`config.mk`:
```
export PLATFORM = asap7
export DESIGN_NAME = if_fetch_queue
export DESIGN_NICKNAME = d
export VERILOG_FILES = /design/src/rtl/if_fetch_queue.sv
export SDC_FILE = /design/constraint.sdc
export NUM_CORES = 1
export LEC_CHECK = 0
export ABC_AREA = 1
export BUFFER_PORTS_ARGS = -buffer_cell BUFx2_ASAP7_75t_R
export CELL_PAD_IN_SITES_DETAIL_PLACEMENT = 1
export CELL_PAD_IN_SITES_GLOBAL_PLACEMENT = 2
export CORE_MARGIN = 2
export CORE_UTILIZATION = 44
export CORNER = BC
export DETAILED_ROUTE_END_ITERATION = 7
export GPL_ROUTABILITY_DRIVEN = 0
export GPL_TIMING_DRIVEN = 0
export PLACE_DENSITY_LB_ADDON = 0.12
export SETUP_SLACK_MARGIN = 15.0
export SLEW_MARGIN = 20
export SYNTH_ARGS = -nofsm -noshare
export SYNTH_HDL_FRONTEND = slang
export SYNTH_SLANG_ARGS = --single-unit
```
`constraint.sdc`:
```
# times in ps, capacitances in fF
create_clock -name clk -period 610 [get_ports clk]
set_clock_uncertainty 10 [all_clocks]
set_input_delay 91.5 -clock clk [delete_from_list [all_inputs] [get_ports clk]]
set_output_delay 91.5 -clock clk [all_outputs]
set_load 3 [all_outputs]
```
`src/rtl/if_fetch_queue.sv`:
```
// -----------------------------------------------------------------------------
// if_fetch_queue
//   Instruction-fetch unit sitting between instruction memory and decode.
//   Issues one fetch request at a time, predecodes unconditional branches to
//   steer the fetch PC, honours execute-stage redirects, and buffers fetched
//   instructions (with their PCs) in a small FIFO that feeds decode.
//
// Ports:
//   clk              main clock, rising edge
//   reset            asynchronous, active-low reset
//   imem_req_*       request channel to instruction memory (valid/ready/addr)
//   imem_resp_*      in-order response from memory (valid/data)
//   redirect_*       flush + new fetch target from execute
//   instr_valid/ready/instr/instr_pc   FIFO head handshake towards decode
//   fetch_pc         current fetch PC, for observability
// -----------------------------------------------------------------------------
module if_fetch_queue #(
  parameter int               ADDR_W      = 32,
  parameter int               DATA_W      = 32,
  parameter int               QUEUE_DEPTH = 4,
  parameter logic [ADDR_W-1:0] RESET_PC   = '0,
  parameter logic [6:0]       BR_OPCODE   = 7'b1100000,
  parameter int               IMM_W       = 16
) (
  input  logic              clk,
  input  logic              reset,
  output logic              imem_req_valid,
  input  logic              imem_req_ready,
  output logic [ADDR_W-1:0] imem_req_addr,
  input  logic              imem_resp_valid,
  input  logic [DATA_W-1:0] imem_resp_data,
  input  logic              redirect_valid,
  input  logic [ADDR_W-1:0] redirect_pc,
  output logic              instr_valid,
  input  logic              instr_ready,
  output logic [DATA_W-1:0] instr,
  output logic [ADDR_W-1:0] instr_pc,
  output logic [ADDR_W-1:0] fetch_pc
);

  localparam int PTR_W = $clog2(QUEUE_DEPTH);
  localparam int CNT_W = PTR_W + 1;
  localparam logic [CNT_W-1:0] DEPTH_C = CNT_W'(QUEUE_DEPTH);

  logic [ADDR_W-1:0] fetch_pc_reg, fetch_pc_next;
  logic [ADDR_W-1:0] req_pc_reg, req_pc_next;
  logic              outstanding_reg, outstanding_next;
  logic              drop_reg, drop_next;
  logic [CNT_W-1:0]  count_reg, count_next;
  logic [PTR_W-1:0]  head_reg, head_next;
  logic [PTR_W-1:0]  tail_reg, tail_next;

  logic [DATA_W-1:0] instr_mem [QUEUE_DEPTH];
  logic [ADDR_W-1:0] pc_mem    [QUEUE_DEPTH];

  logic              req_fire;
  logic              resp_fire;
  logic              deq;
  logic              enq;
  logic              is_branch;
  logic [ADDR_W-1:0] imm_ext;

  // Requests are only offered while out of reset, with nothing in flight and
  // room in the queue for the answer, so the FIFO can never overflow.
  assign imem_req_valid = reset && !outstanding_reg && (count_reg < DEPTH_C);
  assign imem_req_addr  = fetch_pc_reg;
  assign fetch_pc       = fetch_pc_reg;

  assign instr_valid = (count_reg != '0);
  assign instr       = instr_mem[head_reg];
  assign instr_pc    = pc_mem[head_reg];

  assign req_fire  = imem_req_valid && imem_req_ready;
  // A response with nothing outstanding is stale and ignored.
  assign resp_fire = imem_resp_valid && outstanding_reg;
  assign deq       = instr_valid && instr_ready;

  assign is_branch = (imem_resp_data[31:25] == BR_OPCODE);
  assign imm_ext   = {{(ADDR_W-IMM_W){imem_resp_data[IMM_W-1]}}, imem_resp_data[IMM_W-1:0]};

  always_comb begin
    fetch_pc_next    = fetch_pc_reg;
    req_pc_next      = req_pc_reg;
    outstanding_next = outstanding_reg;
    drop_next        = drop_reg;
    count_next       = count_reg;
    head_next        = head_reg;
    tail_next        = tail_reg;
    enq              = 1'b0;

    // req_fire needs outstanding==0 and resp_fire needs outstanding==1, so
    // they never coincide.
    if (req_fire) begin
      outstanding_next = 1'b1;
      req_pc_next      = fetch_pc_reg;
    end

    if (redirect_valid) begin
      fetch_pc_next = redirect_pc;
      count_next    = '0;
      head_next     = tail_reg;
      if (resp_fire) begin
        // The in-flight request retires right here; its data is thrown away.
        outstanding_next = 1'b0;
        drop_next        = 1'b0;
      end
      // A request that stays in flight past the redirect belongs to the old
      // path, so its eventual response must be swallowed.
      if (req_fire || (outstanding_reg && !resp_fire)) begin
        drop_next = 1'b1;
      end
    end else begin
      if (resp_fire) begin
        outstanding_next = 1'b0;
        if (drop_reg) begin
          drop_next = 1'b0;
        end else begin
          enq           = 1'b1;
          fetch_pc_next = is_branch ? (req_pc_reg + imm_ext) : (req_pc_reg + ADDR_W'(4));
        end
      end
      if (deq) begin
        head_next = head_reg + 1'b1;
      end
      if (enq) begin
        tail_next = tail_reg + 1'b1;
      end
      count_next = count_reg + CNT_W'(enq) - CNT_W'(deq);
    end
  end

  always_ff @(posedge clk or negedge reset) begin
    if (!reset) begin
      fetch_pc_reg    <= RESET_PC;
      req_pc_reg      <= '0;
      outstanding_reg <= 1'b0;
      drop_reg        <= 1'b0;
      count_reg       <= '0;
      head_reg        <= '0;
      tail_reg        <= '0;
    end else begin
      fetch_pc_reg    <= fetch_pc_next;
      req_pc_reg      <= req_pc_next;
      outstanding_reg <= outstanding_next;
      drop_reg        <= drop_next;
      count_reg       <= count_next;
      head_reg        <= head_next;
      tail_reg        <= tail_next;
    end
  end

  // Storage is cleared on reset so the head outputs read zero while empty
  // after reset.
  always_ff @(posedge clk or negedge reset) begin
    if (!reset) begin
      for (int i = 0; i < QUEUE_DEPTH; i++) begin
        instr_mem[i] <= '0;
        pc_mem[i]    <= '0;
      end
    end else if (enq) begin
      instr_mem[tail_reg] <= imem_resp_data;
      pc_mem[tail_reg]    <= req_pc_reg;
    end
  end

endmodule

```
==> impl_results.md, run 1 <==
* Outcome: finished clean
* Final min period at 371.1 ps
* CP Data Required Time at 508 ps
* Fillers at 4597
* TritonCTS Sinks at 329
* Cell variety after synth at 37
* Total die area at 895.0 µm²
* M3 WL at 4.318 mm
* Worst VDD drop at 3744 µV
* Fin. max-slew vios at 0
* Ranking of synthesized cells by area: DFFASRHQNx1 (42%), NAND2x1 (12%), AO21x1 (10%), OA21x2 (9.7%), OAI21x1 (3.9%)
* First-pass GRT wire length at 12.44 mm
* Initial core utilization at 44.64%
* Reg clk slew, reported paths at 14 ps
* Routed WL per cell at 2.872 µm
* Largest net degree at the start of global routing at 92
* Post-synthesis simple-gate area fraction at 19.70%
* Number of global-route vias before repair at 20820
* RSZ-0062 raised after global routing: false
* Mapped cell area at 295.6 µm²
* Pwr dens at 14520 nW/µm²
* CP max stage cell: DFFASRHQNx1
* Post-synthesis xor/xnor area fraction at 3.098%
* Util after Layout at 51.21%
* WL M4 at 715 µm
* Vias/cell at 7.449
* CTS Root Cell: BUFx8
* Hold Violations, Final at 0
* Hold Slack at 14.38 ps
* Worst-skew pair later-pin latency at 71 ps
* Synth warn at 1
* Post-route clock period utilization at 60.84%
* Remaining antenna violation count at 0
* Sequential fraction of the synthesis area at 42.20%
* Post-CTS Setup Bufs at 0
* Die width at 29.92 µm
* Slew headroom at 35.51%
* Mean Syn Cell Area at 0.1370 µm²
* Pre-Repair DR Iteration Count at 4
* Slew @ Worst Pin at 206.4 ps
* Static leakage at 179.2 nW
* Fmax at 2695 MHz
* Post-cts hold buffer count at 0
* #FFs+latches synth at 329
* M2 wire length at 3.172 mm
* Compound-Gate Fraction of Synth Area at 28.02%
* Worst Setup End Kind: output pin
* Diodes inserted at 0
* Layout area overhead at 14.72%
* Nets at 2764
* Clock H-tree levels at 1
* Total chip power at 0.004924 W
* Critical path peak fanout at 10
* 1st-iter DRT viols at 369
* Cts repair resizes at 0
* Critical path, cell by cell: INVx1, BUFx2, BUFx2, AO21x1, AO21x1, NAND2x1, BUFx2
* Min-delay worst type: input port to asynchronous set/reset pin
* Top flop regs: instr_mem (128), pc_mem (128)
* Chip height at 29.92 µm
* Worst setup path class: flip-flop to output pin
* Clock Path Buffers at 3
* Startpoint class of the critical path: flip-flop
* Maximum capacitance violations at 0
* GRT overflow at 0
* Drc violations at 0
* TNS Setup at 0 ps
* Core area at 662.1 µm²
* Most frequent CP cell: BUFx2
* Synthesized-area fraction occupied by adder cells at 0.1381%
* Vias after detailed routing at 21910
* Final setup fails at 0
* Crit Reg-Reg Endpoint: instr_mem[54]
* Worst EP arrival at 270 ps
* Ys flop type: DFFASRHQNx1
* Most instantiated library cell after synthesis: NAND2x1
* Synth cell count leaders: NAND2x1 (407), AO21x1 (337), DFFASRHQNx1 (329)
* Worst r2r src: outstanding_reg
* Cell depth of the worst flop-to-flop path at 8
* Post-DP HPWL at 6.603 mm
* FP Rows at 95
* WL final at 8.448 mm
* Worst reg-to-reg setup slack at 317 ps
* TritonCTS clock tree: done
* Largest family of logic cells by synthesized area: compound AO/OA/AOI/OAI gates
* Worst slack, placed at 249.6 ps
* Synth top area share at 42.20%
* Port Buffers at 183
* CTS Buf Count at 19
* I/O pins at 200
* Share of post-route cells with drive strength above 1 at 29.92%
* CP peak stage delay at 53 ps
* Setup ws final at 238.9 ps
* GRT Util Overall at 11.02%
* Synth area leader: DFFASRHQNx1
* Cell count after synthesis at 2157
* Post-synth ARST share at 100.0%
-- worst max-delay path, delay by kind of cell, from the launching register on --
kind | cells | cell delay [ps]
buffers and inverters | 4 | 91
DFF | 1 | 53
AOI/OAI and AO/OA | 2 | 37
and+or+nand+nor | 1 | 13
-- metrics by stage --
step                      std cells  area (µm²)
after floorplan                2485       309.9
after global placement         2906       330.2
after global routing           2942       339.0
after detailed placement       2909       331.2
final                          2942       339.0
after CTS                      2942       339.0
-- cells by family (layout without fill, tap and decap cells) --
logic type                 after synthesis  count (layout)
AOI/OAI and AO/OA                      826             826
xor gates and xnor gates                57              57
adders and majority gates                2               2
buffers and inverters                  311             530
DFF                                    329             329
other                                    1             329
and+or+nand+nor                        631             631
-- cell type report --
cell class / instances / area [µm²] / area share (%)
Timing Repair Buffer: 186 / 14.41 / 4.249
Tie cell: 329 / 14.39 / 4.244
Buffer: 177 / 14.13 / 4.167
Clock inverter: 5 / 0.7436 / 0.2193
Inverter: 134 / 6.051 / 1.785
Clock buffer: 28 / 7.057 / 2.081
Sequential cell: 329 / 124.7 / 36.79
Tap cell: 238 / 6.940 / 2.047
Multi-Input combinational cell: 1516 / 150.6 / 44.42
-- cell usage in the layout, fill, tap and decap left out, drive strengths merged, types with 12 or more instances in the layout --
cell type,n
OAI21,100
DFFASRHQN,329
OA21,282
AO21,337
NAND3,12
AOI21,91
AND2,22
TIEHI,329
NAND2,422
XOR2,51
AND3,51
BUF,391
NOR2,110
INV,138
-- where the power goes --
group | switching, W | internal (W) | total, W
sequential | 0.000257 | 0.00131 | 0.00157
clock | 0.000300 | 0.000329 | 0.000629
combinational | 0.00148 | 0.00124 | 0.00273
total | 0.00204 | 0.00288 | 0.00492
-- worst max-delay path by stage --
stage	start	end	slack, ps	cells after the start
2_1_floorplan	imem_resp_data[0]	fetch_pc[20]	295	12
4_1_cts	head_reg[0]	instr_pc[15]	237	7
3_5_place_dp	imem_resp_data[0]	fetch_pc[20]	250	12
3_3_place_gp	reset	imem_req_valid	-173	4
6_report	head_reg[0]	instr_pc[11]	239	7
5_1_grt	head_reg[0]	instr_pc[12]	229	7
-- per-layer routing --
metal,global-route usage [%],vias up
M6,0,0
M7,0,-
M5,2.056,2
M1,-,7824
M4,2.422,146
M3,23.97,1100
M2,24.90,12840
Note: power is estimated with default switching activity, not from simulation.
==> inputs of run 2 (changes only) <==
--- a/config.mk
+++ b/config.mk
@@ -5,12 +5,12 @@
 export SDC_FILE = /design/constraint.sdc
 export NUM_CORES = 1
 export LEC_CHECK = 0
-export ABC_AREA = 1
+export ABC_AREA = 0
 export BUFFER_PORTS_ARGS = -buffer_cell BUFx2_ASAP7_75t_R
 export CELL_PAD_IN_SITES_DETAIL_PLACEMENT = 1
 export CELL_PAD_IN_SITES_GLOBAL_PLACEMENT = 2
 export CORE_MARGIN = 2
-export CORE_UTILIZATION = 44
+export CORE_UTILIZATION = 37
 export CORNER = BC
 export DETAILED_ROUTE_END_ITERATION = 7
 export GPL_ROUTABILITY_DRIVEN = 0
==> constraint.sdc (replaced) <==
# times in ps, capacitances in fF
create_clock -name clk -period 340 [get_ports clk]
set_clock_uncertainty 10 [all_clocks]
set_input_delay 51 -clock clk [delete_from_list [all_inputs] [get_ports clk]]
set_output_delay 51 -clock clk [all_outputs]
set_load 3 [all_outputs]
==> run 2 against run 1 <==
Effect of this change:
- register-to-register slack got worse by 300 ps
- design area increased by 2.3%
- via count increased by 6.4%
- count of clock-buffer cells in the layout increased by 1
- die area increased by 14%
- sequential share of layout area decreased by 0.82 points
- critical path depth increased by 1
- synthesized cell count decreased by 1.2%
- flip-flop and latch count unchanged
- critical path type is now input port to output pin
- core utilization decreased by 6.6 points
- routed wire length increased by 11%
==> impl_results.md, run 2 <==
* Most instantiated library cell after synthesis: DFFASRHQNx1
* Top flop regs: instr_mem (128), pc_mem (128)
* Mean Syn Cell Area at 0.1359 µm²
* Final min period at 337.9 ps
* Min-delay worst type: input port to flip-flop
* Post-synthesis simple-gate area fraction at 20.83%
* Final setup fails at 0
* Clock H-tree levels at 1
* Reg clk slew, reported paths at 21 ps
* CP Data Required Time at 279 ps
* TNS Setup at 0 ps
* Hold Violations, Final at 0
* Remaining antenna violation count at 0
* 1st-iter DRT viols at 530
* Top Layer Used: M5
* Startpoint class of the critical path: input port
* Cell depth of the worst flop-to-flop path at 9
* Port Buffers at 192
* Most frequent cells in the layout: BUFx2 (489), DFFASRHQNx1 (329), TIEHIx1 (329)
* Largest family of logic cells by synthesized area: compound AO/OA/AOI/OAI gates
* Synth cell count leaders: DFFASRHQNx1 (329), AO21x1 (268), NAND2x1 (210)
* Slew @ Worst Pin at 280.8 ps
* WL M4 at 825 µm
* Die width at 31.99 µm
* Post-synthesis xor/xnor area fraction at 3.381%
* Outcome: finished clean
* Hold depth at 4
* TritonCTS clock tree: done
* Nets at 2891
* Post-synth ARST share at 100.0%
* Diodes inserted at 0
* Number of global-route vias before repair at 21440
* Ys flop type: DFFASRHQNx1
* GRT overflow at 0
* Cell variety after synth at 46
* RSZ-0062 raised after global routing: true
* Vias/cell at 7.550
* Routed WL per cell at 3.029 µm
* Total chip power at 0.008562 W
* Clock Path Buffers at 3
* Maximum capacitance violations at 0
* Sequential fraction of the synthesis area at 43.03%
* M2 wire length at 3.869 mm
* CTS Buf Count at 20
* Pwr dens at 24690 nW/µm²
* Worst setup path class: input port to output pin
* Initial core utilization at 37.33%
* Mapped cell area at 289.8 µm²
* Post-route clock period utilization at 99.38%
* Fin. max-slew vios at 0
* Fmax at 2960 MHz
* WL final at 9.358 mm
* FP Rows at 103
* Largest net degree at the start of global routing at 101
* CTS Root Cell: BUFx8
* Layout area overhead at 19.63%
* #FFs+latches synth at 329
* Worst Setup End Kind: output pin
* Drc violations at 0
* I/O pins at 200
* Vias after detailed routing at 23320
* GRT Util Overall at 10.52%
* Synth area leader: DFFASRHQNx1
* Post-DP HPWL at 6.840 mm
* Most common cell after layout, fill and taps aside: BUFx2
* Synth warn at 1
* Static leakage at 187.7 nW
* Compound-Gate Fraction of Synth Area at 24.41%
* Synthesized-area fraction occupied by adder cells at 0.3220%
* TritonCTS Sinks at 329
* Cell count after synthesis at 2132
* Share of post-route cells with drive strength above 1 at 38.54%
* Worst VDD drop at 6971 µV
* Worst-skew pair later-pin latency at 75 ps
* Core area at 776.4 µm²
* M3 WL at 4.471 mm
* Hold Slack at 2.810 ps
* Pre-Repair DR Iteration Count at 6
* First-pass GRT wire length at 13.46 mm
* Total die area at 1023 µm²
* Slew headroom at 12.26%
* Worst EP arrival at 277 ps
* Ranking of synthesized cells by area: DFFASRHQNx1 (43%), AO21x1 (8.1%), NAND2x1 (6.3%), OA21x2 (6.2%), BUFx2 (4.6%)
* Chip height at 31.99 µm
* Synth top area share at 43.03%
* Critical path peak fanout at 81
[run 2: area by class of cell]
class / instances / area (µm²)
Fill cell: 5133 / 429.7
Inverter: 199 / 8.792
Clock buffer: 29 / 7.582
Sequential cell: 329 / 124.7
Multi-Input combinational cell: 1411 / 141.9
Buffer: 192 / 14.81
Clock inverter: 5 / 0.6998
Tie cell: 329 / 14.39
Timing Repair Buffer: 337 / 26.32
Tap cell: 258 / 7.523
[run 2: metrics by stage]
step / instances / setup WS, ps / util [%] / area [µm²]
global route: 3089 / 14.13 / 44.66 / 346.7
global placement: 2910 / -443.9 / 41.95 / 325.7
finish: 3089 / 2.113 / 44.66 / 346.7
detailed placement: 2913 / -43.86 / 42.09 / 326.8
floorplan: 2460 / 29.02 / - / 304.2
CTS: 3078 / 15.31 / 44.44 / 345.0
[run 2: kinds of logic after synthesis]
logic type	count (synthesis)
AO/OA/AOI/OAI	672
AND/OR/NAND/NOR	672
buffers and inverters	391
flip-flops	329
XOR/XNOR	61
adder cells (fa/ha/maj)	6
other	1
[run 2: worst max-delay path, stage by stage]
cell and delay, ps:
BUFx2 11, BUFx2 13, BUFx8 18, BUFx16f 19, BUFx16f 44, AND3x1 18, BUFx2 16, BUFx2 18
[run 2: metal layers]
| metal | global-route usage (%) | vias up |
|---|---|---|
| M7 | 0 | - |
| M6 | 0 | 0 |
| M3 | 21.42 | 1319 |
| M2 | 25.58 | 13720 |
| M4 | 2.666 | 152 |
| M1 | - | 8135 |
| M5 | 1.474 | 0 |
[run 2: path summary, 6_finish.rpt]
path                                         start             end  slack [ps]
worst max register to register       req_pc_reg[3]    fetch_pc[30]          20
worst max-delay path                         reset  imem_req_valid           2
min in group asynchronous                    reset  instr_mem[120]           7
max in group asynchronous                    reset    fetch_pc[22]         151
worst min register to register          pc_mem[90]      pc_mem[90]          29
worst min-delay path            imem_resp_data[30]   instr_mem[30]           3
[run 2: power by group]
part           internal (W)  switching, W  total (W)
clock              0.000638      0.000558    0.00120
sequential          0.00226      0.000425    0.00269
combinational       0.00226       0.00242    0.00468
[run 2: timing repair]
item / in CTS / in global routing
pin swaps: 3 / 9
endpoints found under the setup margin: 76 / 63
endpoints found under the hold margin: 210 / 1
gates cloned: 1 / 2
gates resized for setup: 14 / 11
hold buffers: 125 / 1
setup buffers: 5 / 6
==> inputs of run 3 (changes only) <==
--- a/config.mk
+++ b/config.mk
@@ -16,7 +16,7 @@
 export GPL_ROUTABILITY_DRIVEN = 0
 export GPL_TIMING_DRIVEN = 0
 export PLACE_DENSITY_LB_ADDON = 0.12
-export SETUP_SLACK_MARGIN = 15.0
+export SETUP_SLACK_MARGIN = 50.0
 export SLEW_MARGIN = 20
 export SYNTH_ARGS = -nofsm -noshare
 export SYNTH_HDL_FRONTEND = slang
==> run 3 against run 2 <==
Effect of this change:
- the run now ends with hold timing unresolved
- non-clock buffer count is 36 higher
- core utilization is 1.5 points higher
- via count is 0.48% higher
- die area stayed put
- cell count is 1.2% higher
- first-iteration DRC count is 12% lower
- count of clock-buffer cells in the layout stayed put
- sequential power hardly changed
- sequential share of layout area is 1.1 points lower
- largest power group unchanged
==> impl_results.md, run 3 (synthesis gave the netlist of run 2 again) <==
* Outcome: complete, but fails checks
* Failing checks: hold timing
* Slew @ Worst Pin at 265.0 ps
* Die width at 31.99 µm
* Drc violations at 0
* Initial core utilization at 37.33%
* TritonCTS Sinks at 329
* Sequential fraction of design power at 29.3%
* CP Data Required Time at 279 ps
* Static leakage at 201.2 nW
* GRT Util Overall at 10.56%
* Startpoint class of the critical path: input port
* Min-delay worst type: input port to asynchronous set/reset pin
* Chip height at 31.99 µm
* Hold Violations, Final at 1
* Clock network power share at 12.8%
* Port Buffers at 192
* Critical path peak fanout at 85
* Diodes inserted at 0
* Clock Path Buffers at 3
* FP Rows at 103
* Worst Setup End Kind: output pin
* 1st-iter DRT viols at 466
* Pwr dens at 25660 nW/µm²
* Post-route clock period utilization at 93.34%
* Gate power share at 57.9%
* Routed WL per cell at 3.020 µm
* Maximum capacitance violations at 0
* Number of global-route vias before repair at 21250
* Share of post-route cells with drive strength above 1 at 39.92%
* Final min period at 317.4 ps
* Total die area at 1023 µm²
* Remaining antenna violation count at 0
* Switch Pwr at 0.003536 W
* Worst VDD drop at 8036 µV
* GRT overflow at 0
* CTS Root Cell: BUFx8
* Fin. max-slew vios at 0
* Fmax at 3151 MHz
* Nets at 2928
* Post-DP HPWL at 6.857 mm
* First-pass GRT wire length at 13.50 mm
* Final setup fails at 0
* Worst EP arrival at 256 ps
* Most frequent cells in the layout: BUFx2 (385), DFFASRHQNx1 (329), TIEHIx1 (329)
* Most common cell after layout, fill and taps aside: BUFx2
* Top flop regs: instr_mem (128), pc_mem (128)
* Worst setup path class: input port to output pin
* I/O pins at 200
* Hold Slack at -5.731 ps
* Largest net degree at the start of global routing at 93
* Util after Layout at 46.11%
* Sw Ratio at 38.49%
* Vias after detailed routing at 23430
* Pre-Repair DR Iteration Count at 4
* Worst-skew pair later-pin latency at 73 ps
* RSZ-0062 raised after global routing: true
* Reg clk slew, reported paths at 13 ps
* Vias/cell at 7.496
* Clock H-tree levels at 1
* TritonCTS clock tree: done
* Core area at 776.4 µm²
* CTS Buf Count at 20
* Internal Pwr Total at 0.005651 W
* WL final at 9.442 mm
* Slew headroom at 17.17%
* Layout area overhead at 23.53%
## run 3: final cells by class
type                    count  area (µm²)
repair buffers            373       33.01
plain buffers             192       19.07
tie cells                 329       14.39
clock buffers              29       7.611
well taps                 258       7.523
repair inverters            1     0.08748
inverters                 199       9.113
fillers                  5110       418.4
multi-input cells        1411       142.1
flip-flops and latches    329       124.7
clock inverters             5      0.3791
## run 3: layer usage
metal	vias up	global-route usage [%]	wire length [µm]
M7	-	0	0
M6	0	0	0
M5	0	1.382	172
M4	145	2.785	847
M3	1311	21.31	4515
M2	13770	25.88	3906
M1	8209	-	-
## run 3: repair_timing
| item | in CTS | in global routing |
|---|---|---|
| hold endpoints to repair | 209 | 16 |
| setup endpoints to repair | 82 | 138 |
| setup buffers | 33 | 15 |
| gates cloned | 10 | 7 |
| hold buffers | 107 | 5 |
| pin swaps | 29 | 23 |
| gates resized for setup | 188 | 77 |
## run 3: per-stage QoR
step | TNS, ps | area, µm² | worst slack (ps) | cells | total power [W]
6_report | 0 | 358.0 | 22.65 | 3126 | 0.009187
5_1_grt | 0 | 358.0 | 20.11 | 3126 | 0.009485
4_1_cts | 0 | 352.8 | 28.13 | 3098 | 0.008984
3_5_place_dp | 0 | 327.2 | 4.948 | 2914 | 0.007308
3_3_place_gp | -63713 | 325.8 | -420.1 | 2910 | 0.007300
2_1_floorplan | 0 | 304.3 | 45.90 | 2460 | 0.006285
## run 3: worst paths after layout
path	from	endpoint	slack, ps	cells after the start
min in group clk	imem_resp_data[7]	instr_mem[71]	5	3
min	reset	instr_mem[90]	-6	3
max	reset	imem_req_valid	23	6
max in group asynchronous	reset	fetch_pc[30]	198	4
max reg2reg	req_pc_reg[0]	fetch_pc[22]	28	11
min reg2reg	fetch_pc[18]	fetch_pc[18]	29	1
## run 3: worst max-delay path: stages
cell and delay (ps):
BUFx8 15, BUFx4f 14, BUFx16f 17, AND3x1 40, BUFx2 17, BUFx2 18
## run 3: power groups by stage
stage          logic, W  registers, W  clock network (W)
4_1_cts         0.00510       0.00269            0.00119
3_3_place_gp    0.00455       0.00275                  0
3_5_place_dp    0.00459       0.00272                  0
5_1_grt         0.00553       0.00272            0.00123
2_1_floorplan   0.00362       0.00267                  0
6_report        0.00532       0.00269            0.00118
